--- src/rtl/laser_frame_scheduler_if.sv ---
// rtl/laser_frame_scheduler_if.sv - sync input, controls and laser/status outputs of the frame scheduler
interface laser_frame_scheduler_if #(
  parameter int CNT_W = 24
);
  logic             V_SYNC;
  logic             ENABLE;
  logic             STEP;
  logic [1:0]       MODE;
  logic             SYNC_0;
  logic             SYNC_1;
  logic [3:0]       OFFSET_IDX;
  logic [CNT_W-1:0] FRAME_PERIOD;
  logic             LOCKED;
  logic             FRAME_TICK;

  modport master (
    output V_SYNC, ENABLE, STEP, MODE,
    input  SYNC_0, SYNC_1, OFFSET_IDX, FRAME_PERIOD, LOCKED, FRAME_TICK
  );

  modport slave (
    input  V_SYNC, ENABLE, STEP, MODE,
    output SYNC_0, SYNC_1, OFFSET_IDX, FRAME_PERIOD, LOCKED, FRAME_TICK
  );
endinterface

--- src/rtl/laser_frame_scheduler.sv ---
// rtl/laser_frame_scheduler.sv - V_SYNC-locked A/B laser alternation at a 1/16-frame offset with dead time
module laser_frame_scheduler #(
  parameter int CNT_W         = 24,
  parameter int DEAD_TICKS    = 3000,
  parameter int TIMEOUT_TICKS = 2000000
) (
  input logic                    CLK,
  input logic                    RST,
  laser_frame_scheduler_if.slave bus
);

  localparam int DW = (DEAD_TICKS > 1) ? $clog2(DEAD_TICKS) : 1;
  localparam logic [DW-1:0]    DEAD_LAST = DW'(DEAD_TICKS - 1);
  localparam logic [CNT_W-1:0] TIMEOUT_C = CNT_W'(TIMEOUT_TICKS);

  typedef enum logic [2:0] {S_IDLE, S_WAIT_SYNC, S_ARM, S_DEAD, S_ON} state_t;

  state_t           state_q, state_d;
  logic             vs_meta_q, vs_meta_d, vs_sync_q, vs_sync_d;
  logic             vs_prev_q, vs_prev_d, vs_rise_q, vs_rise_d;
  logic [CNT_W-1:0] cnt_q, cnt_d, period_q, period_d;
  logic [CNT_W-1:0] delay_q, delay_d, phase_q, phase_d;
  logic             seen_q, seen_d, locked_q, locked_d;
  logic [3:0]       shadow_q, shadow_d, idx_q, idx_d;
  logic [DW-1:0]    dead_q, dead_d;
  logic             parity_q, parity_d, been_on_q, been_on_d;
  logic             sync0_q, sync0_d, sync1_q, sync1_d, tick_q, tick_d;

  logic             vs_rise, timeout, hit, drive, sel_a, sel_b;
  logic [CNT_W-1:0] cnt_inc, phase_inc, period_new, delay_new, phase_eff, delay_eff;
  logic [CNT_W+3:0] prod;

  always_comb begin
    vs_meta_d  = bus.V_SYNC;
    vs_sync_d  = vs_meta_q;
    vs_prev_d  = vs_sync_q;
    vs_rise_d  = vs_sync_q & ~vs_prev_q;
    vs_rise    = vs_rise_q;

    cnt_inc    = (&cnt_q) ? cnt_q : cnt_q + 1'b1;
    phase_inc  = (&phase_q) ? phase_q : phase_q + 1'b1;
    timeout    = !vs_rise && (cnt_q == TIMEOUT_C);
    shadow_d   = shadow_q + {3'b000, bus.STEP};
    // The first edge after reset/timeout has no valid period, so the held one feeds the delay.
    period_new = seen_q ? cnt_inc : period_q;
    prod       = {4'b0000, period_new} * {{CNT_W{1'b0}}, shadow_d};
    delay_new  = CNT_W'(prod >> 4);

    cnt_d    = cnt_inc;
    phase_d  = phase_inc;
    period_d = period_q;
    seen_d   = seen_q;
    locked_d = locked_q;
    idx_d    = idx_q;
    delay_d  = delay_q;
    tick_d   = vs_rise & locked_q;

    if (vs_rise) begin
      cnt_d   = '0;
      seen_d  = 1'b1;
      idx_d   = shadow_d;
      delay_d = delay_new;
      phase_d = CNT_W'(1);
      if (seen_q) begin
        period_d = cnt_inc;
        locked_d = 1'b1;
      end
    end else if (timeout) begin
      seen_d   = 1'b0;
      locked_d = 1'b0;
    end

    // The vs_rise cycle itself is phase 0, so a zero delay switches on that cycle.
    phase_eff = vs_rise ? '0 : phase_q;
    delay_eff = vs_rise ? delay_new : delay_q;
    hit       = (phase_eff == delay_eff);

    state_d   = state_q;
    dead_d    = dead_q;
    parity_d  = parity_q;
    been_on_d = been_on_q;

    if (!bus.ENABLE) begin
      state_d = S_IDLE;
    end else if (timeout) begin
      state_d = S_WAIT_SYNC;
    end else begin
      case (state_q)
        S_IDLE: begin
          if (!locked_q)    state_d = S_WAIT_SYNC;
          else if (vs_rise) state_d = S_ARM;
        end
        S_WAIT_SYNC: begin
          if (vs_rise && seen_q) state_d = S_ARM;
        end
        S_ARM: begin
          if (hit) begin
            parity_d = ~parity_q;
            dead_d   = '0;
            state_d  = S_DEAD;
          end
        end
        S_DEAD: begin
          if (dead_q == DEAD_LAST) begin
            been_on_d = 1'b1;
            state_d   = S_ON;
          end else begin
            dead_d = dead_q + 1'b1;
          end
        end
        S_ON: begin
          if (vs_rise) begin
            if (hit) begin
              parity_d = ~parity_q;
              dead_d   = '0;
              state_d  = S_DEAD;
            end else begin
              state_d = S_ARM;
            end
          end
        end
        default: state_d = S_IDLE;
      endcase
    end

    if (state_d == S_IDLE || state_d == S_WAIT_SYNC) begin
      parity_d  = 1'b0;
      been_on_d = 1'b0;
    end

    sel_a = 1'b0;
    sel_b = 1'b0;
    case (bus.MODE)
      2'b00: begin sel_a = parity_d; sel_b = ~parity_d; end
      2'b01: sel_a = 1'b1;
      2'b10: sel_b = 1'b1;
      default: ;
    endcase
    // Outputs follow the next state so every change lands on the same edge as the state.
    drive   = (state_d == S_ON) || (state_d == S_ARM && been_on_d);
    sync0_d = drive & sel_a;
    sync1_d = drive & sel_b;
  end

  always_ff @(posedge CLK) begin
    if (RST) begin
      state_q   <= S_IDLE;
      vs_meta_q <= 1'b0;
      vs_sync_q <= 1'b0;
      vs_prev_q <= 1'b0;
      vs_rise_q <= 1'b0;
      cnt_q     <= '0;
      period_q  <= '0;
      delay_q   <= '0;
      phase_q   <= '0;
      seen_q    <= 1'b0;
      locked_q  <= 1'b0;
      shadow_q  <= '0;
      idx_q     <= '0;
      dead_q    <= '0;
      parity_q  <= 1'b0;
      been_on_q <= 1'b0;
      sync0_q   <= 1'b0;
      sync1_q   <= 1'b0;
      tick_q    <= 1'b0;
    end else begin
      state_q   <= state_d;
      vs_meta_q <= vs_meta_d;
      vs_sync_q <= vs_sync_d;
      vs_prev_q <= vs_prev_d;
      vs_rise_q <= vs_rise_d;
      cnt_q     <= cnt_d;
      period_q  <= period_d;
      delay_q   <= delay_d;
      phase_q   <= phase_d;
      seen_q    <= seen_d;
      locked_q  <= locked_d;
      shadow_q  <= shadow_d;
      idx_q     <= idx_d;
      dead_q    <= dead_d;
      parity_q  <= parity_d;
      been_on_q <= been_on_d;
      sync0_q   <= sync0_d;
      sync1_q   <= sync1_d;
      tick_q    <= tick_d;
    end
  end

  assign bus.SYNC_0       = sync0_q;
  assign bus.SYNC_1       = sync1_q;
  assign bus.OFFSET_IDX   = idx_q;
  assign bus.FRAME_PERIOD = period_q;
  assign bus.LOCKED       = locked_q;
  assign bus.FRAME_TICK   = tick_q;

endmodule

--- src/flat_wrapper.sv ---
// flat-port wrapper written by rule: the top's interface ports become plain ports
module laser_frame_scheduler_flat 
#(
  parameter int CNT_W         = 24,
  parameter int DEAD_TICKS    = 3000,
  parameter int TIMEOUT_TICKS = 2000000
)
  (CLK, RST, bus_V_SYNC, bus_ENABLE, bus_STEP, bus_MODE, bus_SYNC_0, bus_SYNC_1, bus_OFFSET_IDX, bus_FRAME_PERIOD, bus_LOCKED, bus_FRAME_TICK);
  laser_frame_scheduler_if #(.CNT_W(CNT_W)) bus_i ();
  input logic CLK;
  input logic RST;
  input wire logic [$bits(bus_i.V_SYNC)-1:0] bus_V_SYNC;
  input wire logic [$bits(bus_i.ENABLE)-1:0] bus_ENABLE;
  input wire logic [$bits(bus_i.STEP)-1:0] bus_STEP;
  input wire logic [$bits(bus_i.MODE)-1:0] bus_MODE;
  output wire logic [$bits(bus_i.SYNC_0)-1:0] bus_SYNC_0;
  output wire logic [$bits(bus_i.SYNC_1)-1:0] bus_SYNC_1;
  output wire logic [$bits(bus_i.OFFSET_IDX)-1:0] bus_OFFSET_IDX;
  output wire logic [$bits(bus_i.FRAME_PERIOD)-1:0] bus_FRAME_PERIOD;
  output wire logic [$bits(bus_i.LOCKED)-1:0] bus_LOCKED;
  output wire logic [$bits(bus_i.FRAME_TICK)-1:0] bus_FRAME_TICK;
  assign bus_i.V_SYNC = bus_V_SYNC;
  assign bus_i.ENABLE = bus_ENABLE;
  assign bus_i.STEP = bus_STEP;
  assign bus_i.MODE = bus_MODE;
  assign bus_SYNC_0 = bus_i.SYNC_0;
  assign bus_SYNC_1 = bus_i.SYNC_1;
  assign bus_OFFSET_IDX = bus_i.OFFSET_IDX;
  assign bus_FRAME_PERIOD = bus_i.FRAME_PERIOD;
  assign bus_LOCKED = bus_i.LOCKED;
  assign bus_FRAME_TICK = bus_i.FRAME_TICK;
  laser_frame_scheduler #(.CNT_W(CNT_W), .DEAD_TICKS(DEAD_TICKS), .TIMEOUT_TICKS(TIMEOUT_TICKS)) u_core (.CLK(CLK), .RST(RST), .bus(bus_i));
endmodule
--- config.mk ---
export PLATFORM = ihp-sg13g2
export DESIGN_NAME = laser_frame_scheduler_flat
export DESIGN_NICKNAME = d
export VERILOG_FILES = /design/src/rtl/laser_frame_scheduler_if.sv /design/src/rtl/laser_frame_scheduler.sv /design/src/flat_wrapper.sv
export SDC_FILE = /design/constraint.sdc
export NUM_CORES = 1
export LEC_CHECK = 0
export BUFFER_PORTS_ARGS = -buffer_cell sg13g2_buf_2
export CAP_MARGIN = 20
export CORE_ASPECT_RATIO = 0.8
export CORE_MARGIN = 20
export CORE_UTILIZATION = 52
export CTS_CLUSTER_SIZE = 4
export DETAILED_ROUTE_END_ITERATION = 12
export PLACE_DENSITY = 0.83
export SETUP_SLACK_MARGIN = 0.15
export SYNTH_ARGS = -nofsm -noshare
export SYNTH_HDL_FRONTEND = slang
export SYNTH_SLANG_ARGS = --single-unit
export TNS_END_PERCENT = 5
--- constraint.sdc ---
create_clock -name CLK -period 4.7 [get_ports CLK]
set_input_delay 1.175 -clock CLK [delete_from_list [all_inputs] [get_ports CLK]]
set_output_delay 1.175 -clock CLK [all_outputs]
set_load 0.005 [all_outputs]
Word level (Yosys, flattened, before mapping)
Cells that the tools add are included.
{"block": "word_totals", "wordCells": 102, "in_bits": 7, "output_inout_bits": 32, "register_bits": 130}
{"block": "classes", "eq_ne": 16, "multipliers": 1, "n_addsub": 4, "n_bitwise": 8, "reduce_logical": 16, "muxes": 37}
{"op": "24-bit 2-to-1 mux", "n": 4}
{"op": "24-bit by 1-bit adder with 24-bit output, second input constant", "n": 2}
{"op": "24-bit AND reduction", "n": 2}
{"op": "12-bit 2-to-1 mux", "n": 3}
{"op": "12-bit one-hot mux with 3 select lines", "n": 1}
{"op": "24-bit by 4-bit multiplier with 28-bit output", "n": 1}
{"op": "24-bit by 21-bit equality test with 1-bit output, second input constant", "n": 1}
{"op": "24-bit equality test", "n": 1}
{"op": "3-bit 2-to-1 mux", "n": 8}
{"op": "1-bit 2-to-1 mux", "n": 17}
{"op": "3-bit one-hot mux with 5 select lines", "n": 1}
{"op": "12-bit by 1-bit adder with 12-bit output, second input constant", "n": 1}
{"op": "12-bit equality test, second input constant", "n": 1}
{"op": "3-bit by 2-bit equality test with 1-bit output, second input constant", "n": 3}
{"op": "3-bit by 1-bit equality test with 1-bit output, second input constant", "n": 2}
{"op": "3-bit equality test, second input constant", "n": 2}
{"op": "3-bit logical NOT", "n": 2}
{"op": "1-bit one-hot mux with 2 select lines", "n": 3}
{"op": "5-bit AND reduction", "n": 1}
{"op": "4-bit by 1-bit adder with 4-bit output", "n": 1}
{"op": "1-bit AND", "n": 4}
{"op": "2-bit by 1-bit != test with 1-bit output, second input constant", "n": 2}
{"op": "2-bit != test, second input constant", "n": 2}
{"op": "1-bit NOT", "n": 4}
{"op": "10 further kinds", "n": 13}

Depth between registers and ports, before layout
Gate-level depths: netlist of the first run.
{"block": "logic_depth", "word_depth": 17, "ltp_mapped": 32, "ltp_nobuf": 21}

Worst setup path before layout of the first run
Ideal clock, no wire load.
{"block": "synth_timing", "kind": "input -> register", "start": "in bus_STEP", "end": "reg u_core.dead_q[9]", "t_arrival_ps": 4346, "path_slack_ps": 228, "setup_ps": 126, "n_path_buf": 5, "t_required_ps": 4574, "stages": 25, "cell_sequence": "buf_2 -> nand3_1 -> buf_1 -> or2_1 -> buf_1 -> a221oi_1 -> xnor2_1 -> xnor2_1 -> xnor2_1 -> xnor2_1 -> or3_1 -> or4_1 -> o21ai_1 -> a221oi_1 -> buf_2 -> or4_1 -> a22oi_1 -> and4_1 -> nand4_1 -> nand2b_2 -> nor2_2 -> a21oi_2 -> buf_8 -> o21ai_1 -> a21oi_1"}
{"block": "synth_via", "elab_chain_cells": 7}
{"element": "start, declared", "line": "flat_wrapper.sv:14", "source": "input wire logic [$bits(bus_i.STEP)-1:0] bus_STEP;"}
{"element": "4-bit by 1-bit adder with 4-bit output *", "line": "laser_frame_scheduler.sv:43", "source": "shadow_d = shadow_q + {3'b000, bus.STEP};"}
{"element": "24-bit by 4-bit multiplier with 28-bit output *", "line": "laser_frame_scheduler.sv:46", "source": "prod = {4'b0000, period_new} * {{CNT_W{1'b0}}, shadow_d};"}
{"element": "24-bit 2-to-1 mux *", "line": "laser_frame_scheduler.sv:75", "source": "delay_eff = vs_rise ? delay_new : delay_q;"}
{"element": "24-bit equality test *", "line": "laser_frame_scheduler.sv:76", "source": "hit = (phase_eff == delay_eff);"}
{"element": "12-bit 2-to-1 mux *"}
{"element": "12-bit 2-to-1 mux"}
{"element": "12-bit one-hot mux with 3 select lines *"}
{"element": "end signal, assigned", "line": "laser_frame_scheduler.sv:160", "source": "dead_q <= '0;"}
{"element": "end signal, assigned", "line": "laser_frame_scheduler.sv:180", "source": "dead_q <= dead_d;"}
{"element": "end, declared", "line": "laser_frame_scheduler.sv:25", "source": "logic [DW-1:0] dead_q, dead_d;"}
Every way passes the cells marked *; elsewhere a longest branch is shown, timed or not. The select of a mux whose other input is x is not followed.
A chain may end at the register's enable or synchronous reset.

Final worst setup path of the first run
{"block": "layout_timing", "start": "in bus_STEP", "end": "reg u_core.dead_q[4]"}
Same word-level chain as after synthesis.

==> impl_metrics.csv, run 1 <==
group,metric,value,unit
finish,layout-drive-gt1-share,8.81,%
critical_path,worstPathArrival,4.76,ns
synth,ys.flop_type,"dfrbpq_1",
timing,drv_fanout,1,
synth,yosys_register_bits,130,
finish,insertedDiodeCount,0,
timing,hold_viol_final,0,
synth,yosysSeqAreaShare,26.8,%
floorplan,rows,49,
finish,layout_common_cells,"288 x buf_1, 235 x nor2_1, 157 x a21oi_1, 140 x o21ai_1, 130 x tiehi",
global_routing,grt-busiest-layer,"Metal2",
placed_design,place.gp.congestion,0.527,
finish,multi_input_area,0.0149,sq mm
clock_tree,htreeDepth,5,
clock_tree,cts_tree,"built",
floorplan,initial_utilization,53.8,%
timing,finClkSkew,0.0264,ns
power_and_ir_drop,power_density,118,mW/mm^2
timing,setup_viol,0,
global_routing,antenna_found_initial,0,
clock_tree,cts_buffers,49,
synth,synth_cell_types,38,
floorplan,die_y,231,um
critical_path,path_max_fanout,7,
floorplan,die_w,279,um
critical_path,critical_path_class,"in2reg",
timing,grt_setup_unrepaired,"false",
route,wl_per_cell,25.5,um
route,ant_nets,0,
global_routing,grt_pass1_vias,13278,
synth,yosysWarnings,1,
critical_path,worstPathRequired,4.95,ns
clock_tree,clk_pin_slew,0.03,ns
status,violations,"fanout limit",
critical_path,cp_slowest_cell,"or4_1",
finish,finalNetCount,2186,
timing,fin_crit,4.51,ns
timing,fin_crit_sh,96.0,%
global_routing,gr-total-overflow,0,
hold_path,holdCritPathClass,"reg2reg",
clock_tree,cts_sinks,130,
timing,tightestPinTransition,0.548,ns
clock_tree,root_buffer,"buf_8",
floorplan,die_area,0.0645,sq mm
placed_design,dp_slack,-0.319,ns
placed_design,port_buffers,38,
timing,slew_viol_final,0,
floorplan,ios,39,
global_routing,metal2_usage,25.5,%
floorplan,taps,0,
synth,syn_avg_cell_area,12.6,sq um
finish,area_delta_synth_final,13.4,%
route,vias_per_cell,6.65,
route,remaining_drc_errors,0,
global_routing,grtUsageTotal,10.7,%
finish,final_common_cell,"buf_1",
floorplan,core,0.0442,sq mm
timing,tns,0,ns
route,drt-initial-drc-count,1086,
clock_tree,clock_latency,0.38,ns
timing,fin_ws,0.190,ns
power_and_ir_drop,finalPower,3.17,mW
clock_tree,cts.path.max_buffers,3,
finish,register_area,0.00637,sq mm
clock_tree,cts_hold_buf,0,
critical_path,critPathMaxStageDelay,0.26,ns
synth,postSynthCellCount,1885,
timing,fmaxAchievable,222,MHz
power_and_ir_drop,irDropWorstVdd,0.00190,V
route,drt-total-wl,55.7,mm
route,dr.pass1.iters,5,
critical_path,endpoint_kind,"flip-flop",
global_routing,gr-usage-metal3,17.5,%
critical_path,startpoint_type,"input pin",
status,status,"finished, violations left",
global_routing,grt_pass1_wl,84.4,mm
global_routing,use_metal4,0.539,%
placed_design,post-dp-hpwl,42.6,mm
finish,nFillCells,2354,
route,num_vias,14481,
global_routing,grt_max_degree,17,
synth,synthesis.area,0.0238,sq mm
power_and_ir_drop,p_leak,1220,nW
timing,relSlewSlack,78.1,%
run,maxCapViolations,0,
## metal layers
metal   vias to the layer above  wire, um
Metal5                        -       330
Metal4                       28      4900
Metal3                      834     24600
Metal2                     6615     25900
Metal1                     7004         -
## area by class of cell
cell class / count / area share [%]
multi-input cells: 1449 / 55.1
flip-flops and latches: 130 / 23.6
clock inverters: 2 / 0.0404
tie cells: 130 / 3.50
clock buffers: 49 / 5.58
repair buffers: 371 / 11.2
inverters: 48 / 0.976
## stage by stage
stage	instances	instance area [sq um]	hold slack (ns)	util, %
final	2179	27000	0.242	61.0
after global routing	2179	27000	0.263	61.0
after CTS	2093	26000	0.240	58.9
after detailed placement	2034	24400	0.221	55.3
after global placement	2034	24400	0.218	55.3
after floorplan	2014	24700	0.214	-
## state kept, by name (all words and copies together) (netlist names)
register / flops
u_core.bus.FRAME_TICK: 1
u_core.cnt_q: 24
u_core.delay_q: 24
u_core.vs_rise: 1
u_core.bus.SYNC_1: 1
u_core.vs_prev_d: 1
u_core.vs_meta_q: 1
u_core.seen_q: 1
u_core.phase_q: 24
u_core.bus.LOCKED: 1
u_core.state_q: 3
u_core.parity_q: 1
u_core.bus.FRAME_PERIOD: 24
u_core.bus.SYNC_0: 1
u_core.vs_prev_q: 1
u_core.shadow_q: 4
u_core.been_on_q: 1
u_core.dead_q: 12
u_core.bus.OFFSET_IDX: 4
## worst max-delay path: cells and delay by family
family                 cells  cell delay [ns]
XOR/XNOR                   3             0.36
buffers and inverters     10             1.02
AO/OA/AOI/OAI              9             0.97
AND/OR/NAND/NOR            9             1.23
## path summary, 6_finish.rpt
| path | end | startpoint | slack [ns] | depth (start not counted) |
|---|---|---|---|---|
| min reg2reg | u_core.vs_rise$_SDFF_PP0_ | u_core.vs_prev_q$_SDFF_PP0_ | 0.24 | 1 |
| max reg2reg | u_core.bus.SYNC_1$_SDFF_PP0_ | u_core.cnt_q[6]$_SDFF_PP0_ | 0.31 | 26 |
| min | u_core.vs_rise$_SDFF_PP0_ | u_core.vs_prev_q$_SDFF_PP0_ | 0.24 | 1 |
| max | u_core.dead_q[4]$_SDFFE_PP0P_ | bus_STEP | 0.19 | 31 |
## cells in the mapped netlist (59+ instances only)
cell      number  area [sq um]
a21o_1        64           813
a21oi_1      169          1530
buf_1        152          1100
buf_2         64           581
dfrbpq_1     130          6370
nand2_1      124           900
nand3_1       83           753
nor2_1       238          1730
nor3_1        59           535
o21ai_1      140          1270
xnor2_1       97          1410
xor2_1        61           885
## report_power, final
| part | internal, mW | switching, mW | total (mW) |
|---|---|---|---|
| Clock | 1.01 | 0.439 | 1.45 |
| Combinational | 0.0646 | 0.131 | 0.195 |
| Sequential | 1.51 | 0.00944 | 1.52 |
| Total | 2.59 | 0.580 | 3.17 |
## cell families after synthesis
| group | count (synthesis) | share of synthesized area, % |
|---|---|---|
| DFF | 130 | 26.8 |
| muxes | 10 | 0.763 |
| and+or+nand+nor | 817 | 31.0 |
| AOI/OAI and AO/OA | 464 | 20.4 |
| other | 1 | 0.0305 |
| xor gates and xnor gates | 158 | 9.65 |
| buffers and inverters | 305 | 11.3 |
## what timing repair did
item,CTS,global route
endpoints found under the setup margin,15,16
gates resized for setup,0,48
setup buffers,8,86
pin swaps,3,79
Note: power is estimated with default switching activity, not from simulation.
==> inputs of run 2 (changes only) <==
--- a/config.mk
+++ b/config.mk
@@ -12,8 +12,7 @@
 export CORE_UTILIZATION = 52
 export CTS_CLUSTER_SIZE = 4
 export DETAILED_ROUTE_END_ITERATION = 12
-export PLACE_DENSITY = 0.83
-export SETUP_SLACK_MARGIN = 0.15
+export PLACE_DENSITY = 0.71
 export SYNTH_ARGS = -nofsm -noshare
 export SYNTH_HDL_FRONTEND = slang
 export SYNTH_SLANG_ARGS = --single-unit
==> run 2 against run 1 <==
The run still ends with fanout limit unresolved. Register-to-register slack worse by 0.08 ns. Global-route usage stayed put. Cell count is 1.0% higher. Sequential power hardly changed. Flip-flop and latch count stayed put. Sequential share of layout area hardly changed. Non-clock buffer count is 22 higher. Core utilization hardly changed. Count of clock-buffer cells in the layout stayed put. First-iteration DRC count is 8.8% lower. Clock power hardly changed. Largest power group unchanged. Highest routed layer unchanged.
==> impl_metrics.csv, run 2 (synthesized netlist as in run 1, its figures left out) <==
group,metric,value,unit
global_routing,grt_pass1_wl,84.7,mm
route,num_vias,13950,
critical_path,path_max_fanout,8,
floorplan,die_w,279,um
timing,fin_crit,4.51,ns
route,vias_per_cell,6.34,
clock_tree,cts_tree,"built",
clock_tree,cts.path.max_buffers,3,
route,metal4WireLength,2.79,mm
placed_design,post-dp-hpwl,43.2,mm
finish,multi_input_area,0.0148,sq mm
power_and_ir_drop,irDropWorstVdd,0.00447,V
critical_path,r2r_cells,26,
clock_tree,htreeDepth,5,
clock_tree,root_buffer,"buf_8",
run,maxCapViolations,0,
timing,hold_viol_final,0,
finish,finalNetCount,2208,
global_routing,grt_pass1_vias,13548,
route,wl_per_cell,24.5,um
power_and_ir_drop,p_leak,1190,nW
critical_path,startpoint_type,"input pin",
timing,finClkSkew,0.0156,ns
global_routing,gr-total-overflow,0,
floorplan,die_area,0.0645,sq mm
finish,final_common_cell,"buf_1",
floorplan,taps,0,
hold_path,min_delay_path_depth,1,
finish,insertedDiodeCount,0,
power_and_ir_drop,power_density,118,mW/mm^2
status,status,"finished, violations left",
route,dr.pass1.iters,7,
floorplan,die_y,231,um
floorplan,initial_utilization,53.8,%
critical_path,critical_path_class,"in2reg",
finish,register_area,0.00637,sq mm
global_routing,use_metal4,0.374,%
hold_path,holdCritPathClass,"reg2reg",
global_routing,grt_max_degree,17,
global_routing,antenna_found_initial,0,
route,ant_nets,0,
placed_design,place.gp.congestion,0.534,
timing,setup_viol,0,
timing,fin_crit_sh,95.9,%
timing,drv_fanout,1,
finish,nFillCells,2496,
finish,utilization,61.0,%
global_routing,metal2_usage,24.1,%
route,wl_metal3,25.6,mm
critical_path,endpoint_kind,"flip-flop",
timing,whs,0.224,ns
route,remaining_drc_errors,0,
clock_tree,clk_pin_slew,0.03,ns
timing,relSlewSlack,76.5,%
clock_tree,cts_sinks,130,
finish,area_delta_synth_final,13.4,%
timing,slew_viol_final,0,
clock_tree,clock_latency,0.38,ns
clock_tree,cts_buffers,49,
timing,tightestPinTransition,0.589,ns
finish,layout_common_cells,"312 x buf_1, 238 x nor2_1, 165 x a21oi_1, 140 x o21ai_1",
critical_path,worstPathRequired,4.94,ns
status,violations,"fanout limit",
route,drt-initial-drc-count,990,
global_routing,grt-busiest-layer,"Metal2",
timing,fmaxAchievable,222,MHz
route,drt-total-wl,54.0,mm
finish,layout-drive-gt1-share,7.68,%
placed_design,port_buffers,38,
timing,tns,0,ns
global_routing,grtUsageTotal,10.7,%
floorplan,core,0.0442,sq mm
critical_path,worstPathArrival,4.75,ns
floorplan,ios,39,
global_routing,gr-usage-metal3,18.7,%
floorplan,rows,49,
route,metal2_length,25.4,mm
==> run 2: changes by cell type in the layout (fill, tap and decap cells not counted), moves of 3 or more <==
cell,change
a21oi_1,+8
a21oi_2,-8
buf_1,+24
buf_8,-3
nor2_1,+3
nor2_2,-3
==> run 2: what timing repair did <==
action / in CTS / in global routing
setup buffers: 0 / 31
gates resized for setup: 0 / 16
hold buffers: 0 / 0
setup endpoints to repair: 0 / 16
==> run 2: power by group <==
part	internal [mW]	switching [mW]	total [mW]
clock	1.01	0.454	1.46
sequential	1.51	0.00956	1.52
combinational	0.0693	0.132	0.201
==> run 2: cell type report <==
| cell class | instances | share of cell area, % |
|---|---|---|
| Tie cell | 130 | 3.50 |
| Multi-Input combinational cell | 1449 | 54.8 |
| Clock buffer | 49 | 5.58 |
| Timing Repair Buffer | 393 | 11.5 |
| Sequential cell | 130 | 23.6 |
| Clock inverter | 2 | 0.0404 |
| Inverter | 48 | 0.976 |
==> run 2: path summary, 6_finish.rpt <==
path                                     from                      endpoint  slack [ns]
setup / recovery                     bus_STEP  u_core.bus.SYNC_1$_SDFF_PP0_        0.19
hold / removal    u_core.vs_prev_q$_SDFF_PP0_     u_core.vs_rise$_SDFF_PP0_        0.22
setup reg to reg   u_core.cnt_q[1]$_SDFF_PP0_  u_core.bus.SYNC_1$_SDFF_PP0_        0.23
hold reg to reg   u_core.vs_prev_q$_SDFF_PP0_     u_core.vs_rise$_SDFF_PP0_        0.22
==> run 2: critical path, cell delays in order <==
cell and delay, ns:
buf_2 0.09, nand4_1 0.19, xor2_1 0.17, buf_8 0.12
buf_8 0.07, buf_2 0.12, buf_1 0.14, buf_1 0.17
a21oi_1 0.16, xor2_1 0.16, xnor2_1 0.19, xnor2_1 0.18
xnor2_1 0.24, buf_2 0.15, nor3_1 0.07, a221oi_1 0.31
nand3_1 0.21, nor4_2 0.17, a21oi_2 0.12, buf_1 0.11
o21ai_1 0.11, a21oi_1 0.10, o21ai_1 0.10, and2_1 0.10
==> run 2: stage by stage <==
stage / area [sq um] / setup slack (ns) / std cells / total power [mW]
global placement: 25100 / -0.207 / 2119 / 1.72
detailed placement: 25100 / -0.306 / 2119 / 1.72
floorplan: 24700 / 0.228 / 2014 / 1.67
global route: 26900 / -0.0292 / 2201 / 3.27
CTS: 26600 / 0.0766 / 2170 / 3.19
finish: 26900 / 0.192 / 2201 / 3.19
==> run 2: routing by layer <==
metal,vias to the layer above,share of wire [%]
Metal1,7030,-
Metal2,6374,47
Metal3,527,47
Metal4,19,5.2
Metal5,-,0.44
